[config.mk]
export PLATFORM = asap7
export DESIGN_NAME = pooled_feature_collector
export DESIGN_NICKNAME = d
export VERILOG_FILES = /design/src/rtl/cnn_pkg.sv /design/src/rtl/feature_map_bank.sv /design/src/rtl/pooled_feature_collector.sv
export SDC_FILE = /design/constraint.sdc
export NUM_CORES = 1
export LEC_CHECK = 0
export ABC_CLOCK_PERIOD_IN_PS = 620
export BUFFER_PORTS_ARGS = -buffer_cell BUFx4_ASAP7_75t_R
export CAP_MARGIN = 30
export CORE_MARGIN = 1
export CORE_UTILIZATION = 60
export CORNER = TC
export DETAILED_ROUTE_END_ITERATION = 10
export GPL_TIMING_DRIVEN = 0
export HOLD_SLACK_MARGIN = 2.0
export PLACE_DENSITY = 0.76
export SLEW_MARGIN = 20
export SYNTH_ARGS = -nofsm -noshare
export SYNTH_HDL_FRONTEND = slang
export SYNTH_SLANG_ARGS = --single-unit
[constraint.sdc]
# times in ps, capacitances in fF
create_clock -name clk -period 620 [get_ports clk]
set_clock_uncertainty 15 [all_clocks]
set_input_delay 0 -clock clk [delete_from_list [all_inputs] [get_ports clk]]
set_output_delay 0 -clock clk [all_outputs]
set_load 2 [all_outputs]
[src/rtl/cnn_pkg.sv]
// Shared types and elaboration helpers for the CNN feature-collection blocks.
package cnn_pkg;

  typedef enum logic {
    COLLECT = 1'b0,
    STREAM  = 1'b1
  } state_t;

  function automatic int out_pixels(input int image_width, input int stride);
    return (image_width / stride) * (image_width / stride);
  endfunction

  // Kernels are statically bound to a shared lane in round-robin order.
  function automatic int lane_of(input int k, input int pe);
    return k % pe;
  endfunction

endpackage

[src/rtl/feature_map_bank.sv]
// One kernel's pooled feature map: sequential write with a saturating counter,
// asynchronous read by pixel index.
module feature_map_bank
  import cnn_pkg::*;
#(
  parameter int BitSize   = 32,
  parameter int OutPixels = 4,
  parameter int AddrWidth = (OutPixels > 1) ? $clog2(OutPixels) : 1
) (
  input  logic                 clk,
  input  logic                 res_n,
  input  logic                 clear,
  input  logic                 wr_en,
  input  logic [BitSize-1:0]   wr_data,
  input  logic [AddrWidth-1:0] rd_addr,
  output logic [BitSize-1:0]   rd_data,
  output logic                 full
);

  localparam int CntWidth = $clog2(OutPixels + 1);

  logic [CntWidth-1:0] wcnt;
  logic [BitSize-1:0]  mem [OutPixels];

  assign full    = (wcnt == CntWidth'(OutPixels));
  assign rd_data = mem[rd_addr];

  always_ff @(posedge clk or negedge res_n) begin
    if (!res_n) begin
      wcnt <= '0;
    end else if (clear) begin
      wcnt <= '0;
    end else if (wr_en && !full) begin
      wcnt <= wcnt + 1'b1;
    end
  end

  // Storage is deliberately left out of reset; the counter alone defines validity.
  always_ff @(posedge clk) begin
    if (wr_en && !full) begin
      mem[wcnt[AddrWidth-1:0]] <= wr_data;
    end
  end

endmodule

[src/rtl/pooled_feature_collector.sv]
// Gathers pooled pixels of all kernels from shared lanes into per-kernel banks,
// then streams the flattened maps (kernel-major) under valid/ready.
module pooled_feature_collector
  import cnn_pkg::*;
#(
  parameter int BitSize            = 32,
  parameter int ImageWidth         = 4,
  parameter int Stride             = 2,
  parameter int NumberOfK          = 4,
  parameter int ProcessingElements = 2
) (
  input  logic                                  clk,
  input  logic                                  res_n,
  input  logic [NumberOfK-1:0]                  in_valid,
  input  logic [ProcessingElements*BitSize-1:0] in_data,
  output logic                                  in_ready,
  output logic                                  out_valid,
  input  logic                                  out_ready,
  output logic [BitSize-1:0]                    out_data,
  output logic                                  out_last,
  output logic                                  out_done,
  output logic                                  err
);

  localparam int OutPixels = out_pixels(ImageWidth, Stride);
  localparam int Total     = NumberOfK * OutPixels;
  localparam int AddrWidth = (OutPixels > 1) ? $clog2(OutPixels) : 1;
  localparam int PtrWidth  = (Total > 1) ? $clog2(Total) : 1;
  localparam logic [PtrWidth-1:0] LastIdx = PtrWidth'(Total - 1);

  state_t                state;
  logic [PtrWidth-1:0]   rptr;
  logic [PtrWidth-1:0]   next_ptr;
  logic [NumberOfK-1:0]  grant;
  logic [NumberOfK-1:0]  wr_en;
  logic [NumberOfK-1:0]  full;
  logic                  conflict;
  logic                  overflow;
  logic                  all_full;
  logic                  fire;
  logic                  frame_end;
  logic                  err_event;
  logic [AddrWidth-1:0]  rd_addr;
  logic [BitSize-1:0]    rd_data [NumberOfK];
  logic [BitSize-1:0]    next_word;

  // A kernel loses its lane whenever a lower-numbered kernel on the same lane is also valid.
  always_comb begin
    grant    = '0;
    conflict = 1'b0;
    for (int k = 0; k < NumberOfK; k++) begin
      grant[k] = in_valid[k];
      for (int j = 0; j < k; j++) begin
        if (in_valid[j] && (lane_of(j, ProcessingElements) == lane_of(k, ProcessingElements))) begin
          grant[k] = 1'b0;
        end
      end
      if (in_valid[k] && !grant[k]) begin
        conflict = 1'b1;
      end
    end
  end

  assign overflow  = |(in_valid & full);
  assign all_full  = &full;
  assign in_ready  = (state == COLLECT);
  assign wr_en     = {NumberOfK{state == COLLECT}} & grant & ~full;
  assign fire      = out_valid & out_ready;
  assign frame_end = (state == STREAM) & fire & out_last;
  assign err_event = (state == COLLECT) ? (conflict | overflow) : (|in_valid);

  for (genvar k = 0; k < NumberOfK; k++) begin : g_bank
    feature_map_bank #(
      .BitSize   (BitSize),
      .OutPixels (OutPixels)
    ) u_bank (
      .clk     (clk),
      .res_n   (res_n),
      .clear   (frame_end),
      .wr_en   (wr_en[k]),
      .wr_data (in_data[lane_of(k, ProcessingElements)*BitSize +: BitSize]),
      .rd_addr (rd_addr),
      .rd_data (rd_data[k]),
      .full    (full[k])
    );
  end

  // Look one word ahead so the output register refills on the accepting edge.
  always_comb begin
    next_ptr  = (state == COLLECT) ? '0 : rptr + 1'b1;
    rd_addr   = AddrWidth'(int'(next_ptr) % OutPixels);
    next_word = '0;
    for (int k = 0; k < NumberOfK; k++) begin
      if (int'(next_ptr) / OutPixels == k) begin
        next_word = rd_data[k];
      end
    end
  end

  always_ff @(posedge clk or negedge res_n) begin
    if (!res_n) begin
      state     <= COLLECT;
      rptr      <= '0;
      out_valid <= 1'b0;
      out_data  <= '0;
      out_last  <= 1'b0;
      out_done  <= 1'b0;
      err       <= 1'b0;
    end else begin
      out_done <= 1'b0;
      if (err_event) begin
        err <= 1'b1;
      end
      case (state)
        COLLECT: begin
          if (all_full) begin
            state     <= STREAM;
            out_valid <= 1'b1;
            out_data  <= next_word;
            rptr      <= '0;
            out_last  <= (LastIdx == '0);
          end
        end
        STREAM: begin
          if (fire) begin
            if (out_last) begin
              state     <= COLLECT;
              out_valid <= 1'b0;
              out_last  <= 1'b0;
              out_done  <= 1'b1;
              rptr      <= '0;
            end else begin
              rptr     <= next_ptr;
              out_data <= next_word;
              out_last <= (next_ptr == LastIdx);
            end
          end
        end
        default: state <= COLLECT;
      endcase
    end
  end

endmodule

==> reports/metrics.cfg <==
[run_status]
outcome=complete, no violations

[worst_setup_path]
crit_type=reg2reg
worstSetupEndpoint=g_bank[0].u_bank.mem[1][18]$_DFFE_PP_
cp_max_fo=10
worstRegToRegCells=10
r2r-end=g_bank[0].u_bank.mem[1][18]$_DFFE_PP_
startpoint_type=flop
reg2reg_slack_ps=225
r2r_start=state$_DFF_PN0_
arrival_ps=476
crit_path_end_kind=flop
required_ps=700
startpoint=state$_DFF_PN0_

[drt]
ant_nets=0
vias=31343
drtIter0Drc=654
post-route-drc-count=0
drt_wl_total_um=11900
via_per_inst=8.51
wl_per_cell_um=3.22
drt-pass1-iter-count=5

[final_layout]
nFillCells=3153
multi_input_area_um2=189
drive_above_1_share_pct=29.5
regArea_um2=169
area_growth_pct=16.7
final_nets=3497
n_antenna_cell=0

[yosys]
synth_largest_area_cell=DFFHQNx1
synth_top_area_share_pct=38.9
ys.flop_type=DFFHQNx1
netlist_instances=2809
yosys_warnings=1
seq_area_frac_synth_pct=44.1
async_reset_ff_share_pct=9.38
synth_cell_types=35
syn_area_um2=384
synth_seq_cells=565
synthTopCellsByArea=DFFHQNx1 (39%), AO21x1 (14%), NOR2x1 (13%)
syn_area_per_cell_um2=0.137

[clock_network]
tritoncts=done
cts_max_level=1
postCtsSetupBuffers=0
clock_path_buffers=3
clock-sinks=565
worst_skew_pair.late_latency_ps=106
cts_made_buffers=30
holdBufCountCts=424
clk_pin_slew_ps=20
cts-root-buf=BUFx8

[power]
comb_power_share_pct=42.7
total_power_mw=5.72
leakage_nw=381
pwr-share-seq_pct=43.3
swShare_pct=34.8
power.density_nw_per_um2=12800
p_clk_share_pct=14.0
intPower_mw=3.73
vdd_drop_max_mv=4.47
power_switching_mw=1.99

[timing]
max_freq_mhz=2530
rsz0062_at_grt=false
finalCriticalPeriod_ps=395
setup_viol=0
slew_violations=0
relSlewSlack_pct=53.7
tns_ps=0
setup_ws_ps=225
hold_violations=0
tightest_slew_ps=148
fin_crit_sh_pct=63.8

[global_route]
grt_overflow=0
grt_usage_pct=18.8
grt_pass1_wl_um=16900
grt_pass1_vias=27543
grt_max_degree=54

[die]
row_count=93
io_pins=108
die_h_um=27.3
floorplan.initialDensity_pct=60.6
die_area_um2=745
coreArea_um2=633
die_x_um=27.3

[flow_run]
drv_cap=0

[worst_hold_path]
hold_depth=7
hold_class=in2reg

[placed_design]
finalWeightedCongestion=0.625
dpl_worst_slack_ps=245
dp_hpwl_um=8260
io_buffers=107

==> cells in the final DEF, fill, tap and decap left out, types with 62 or more instances in the layout <==
cell type / netlist / layout
OR3x1: 70 / 70
AND3x1: 240 / 240
AO21x1: 615 / 615
NOR2x1: 550 / 550
BUFx3: 62 / 62
INVx1: 63 / 63
AOI211x1: 191 / 191
OA21x2: 142 / 142
BUFx2: 158 / 585
DFFHQNx1: 512 / 512
BUFx4: 1 / 108
==> synthesized netlist by cell type (4+ instances only) <==
master         n
AND4x1         4
DFFHQNx1     512
XNOR2x2        5
OA21x2       142
AND2x2        12
INVx1         63
NOR2x1       550
AOI21x1       33
OA211x2        5
NAND2x1        4
OR4x1         33
BUFx4f        14
AO21x1       615
BUFx3         62
AND3x1       240
DFFASRHQNx1   53
OR3x1         70
BUFx2        158
BUFx6f        20
AOI211x1     191
==> state kept, by name (all words and copies together) (netlist names) <==
| register | flops |
|---|---|
| out_done | 1 |
| state | 1 |
| g_bank.u_bank.mem | 512 |
| err | 1 |
| out_last | 1 |
| rptr | 4 |
| out_data | 32 |
| out_valid | 1 |
| g_bank.u_bank.wcnt | 12 |
==> critical path, cell delays in order (launching register included) <==
cell         delay (ps)
DFFASRHQNx1          64
BUFx6f               26
INVx3                18
BUFx3                36
OR3x1                47
NOR2x1               23
BUFx3                35
BUFx3                43
NOR2x1               17
AO21x1               24
BUFx2                19
==> cell type report <==
type	instances	share of cell area (%)
buffer	257	4.92
clock buffer	43	2.60
clock inverter	13	0.306
inverter	65	0.644
multi-input combinational	1921	42.3
sequential	565	37.8
tap	233	1.52
tie	53	0.517
timing repair buffer	533	9.41
==> how the worst min path moves through the flow <==
| stage | startpoint | end | slack, ps |
|---|---|---|---|
| finish | in_data[3] | g_bank[2].u_bank.mem[3][3]$_DFFE_PP_ | 5 |
| global route | in_data[3] | g_bank[2].u_bank.mem[3][3]$_DFFE_PP_ | 2 |
| CTS | in_data[61] | g_bank[1].u_bank.mem[0][29]$_DFFE_PP_ | 2 |
| detailed placement | res_n | out_data[23]$_DFFE_PN0P_ | 12 |
| global placement | res_n | out_data[23]$_DFFE_PN0P_ | 15 |
| floorplan | res_n | err$_DFFE_PN0P_ | -36 |
==> cell families after synthesis <==
logic type      after synthesis  share of synthesized area [%]
simple gates                925                           21.3
buf+inv                     322                           6.49
compound gates              990                           27.8
flops                       565                           44.1
xor+xnor                      6                          0.255
other cells                   1                         0.0114
==> power groups by stage <==
| stage | Clock (mW) | Combinational [mW] | Sequential (mW) |
|---|---|---|---|
| after floorplan | 0 | 1.91 | 2.46 |
| after global placement | 0 | 2.25 | 2.50 |
| after detailed placement | 0 | 2.27 | 2.51 |
| after CTS | 0.790 | 2.39 | 2.47 |
| after global routing | 0.820 | 2.52 | 2.50 |
| final | 0.801 | 2.44 | 2.48 |
==> per-layer routing <==
metal | wire, um | GRT usage (%) | vias to the layer above
M6 | 1 | 0 | 0
M5 | 390 | 3.80 | 6
M7 | 0 | 0 | -
M4 | 1950 | 5.23 | 301
M2 | 3850 | 44.2 | 17099
M1 | - | - | 10897
M3 | 5680 | 38.4 | 3040
==> through the flow <==
stage	hold slack [ps]	std cells	utilization (%)	instance area, um2
after floorplan	-36.2	2861	-	386
after global placement	15.3	3201	63.8	404
after detailed placement	11.9	3201	63.8	404
after CTS	2.00	3681	70.7	448
after global routing	2.37	3683	70.8	448
final	5.05	3683	70.8	448
Power figures use the tool's default switching activity.
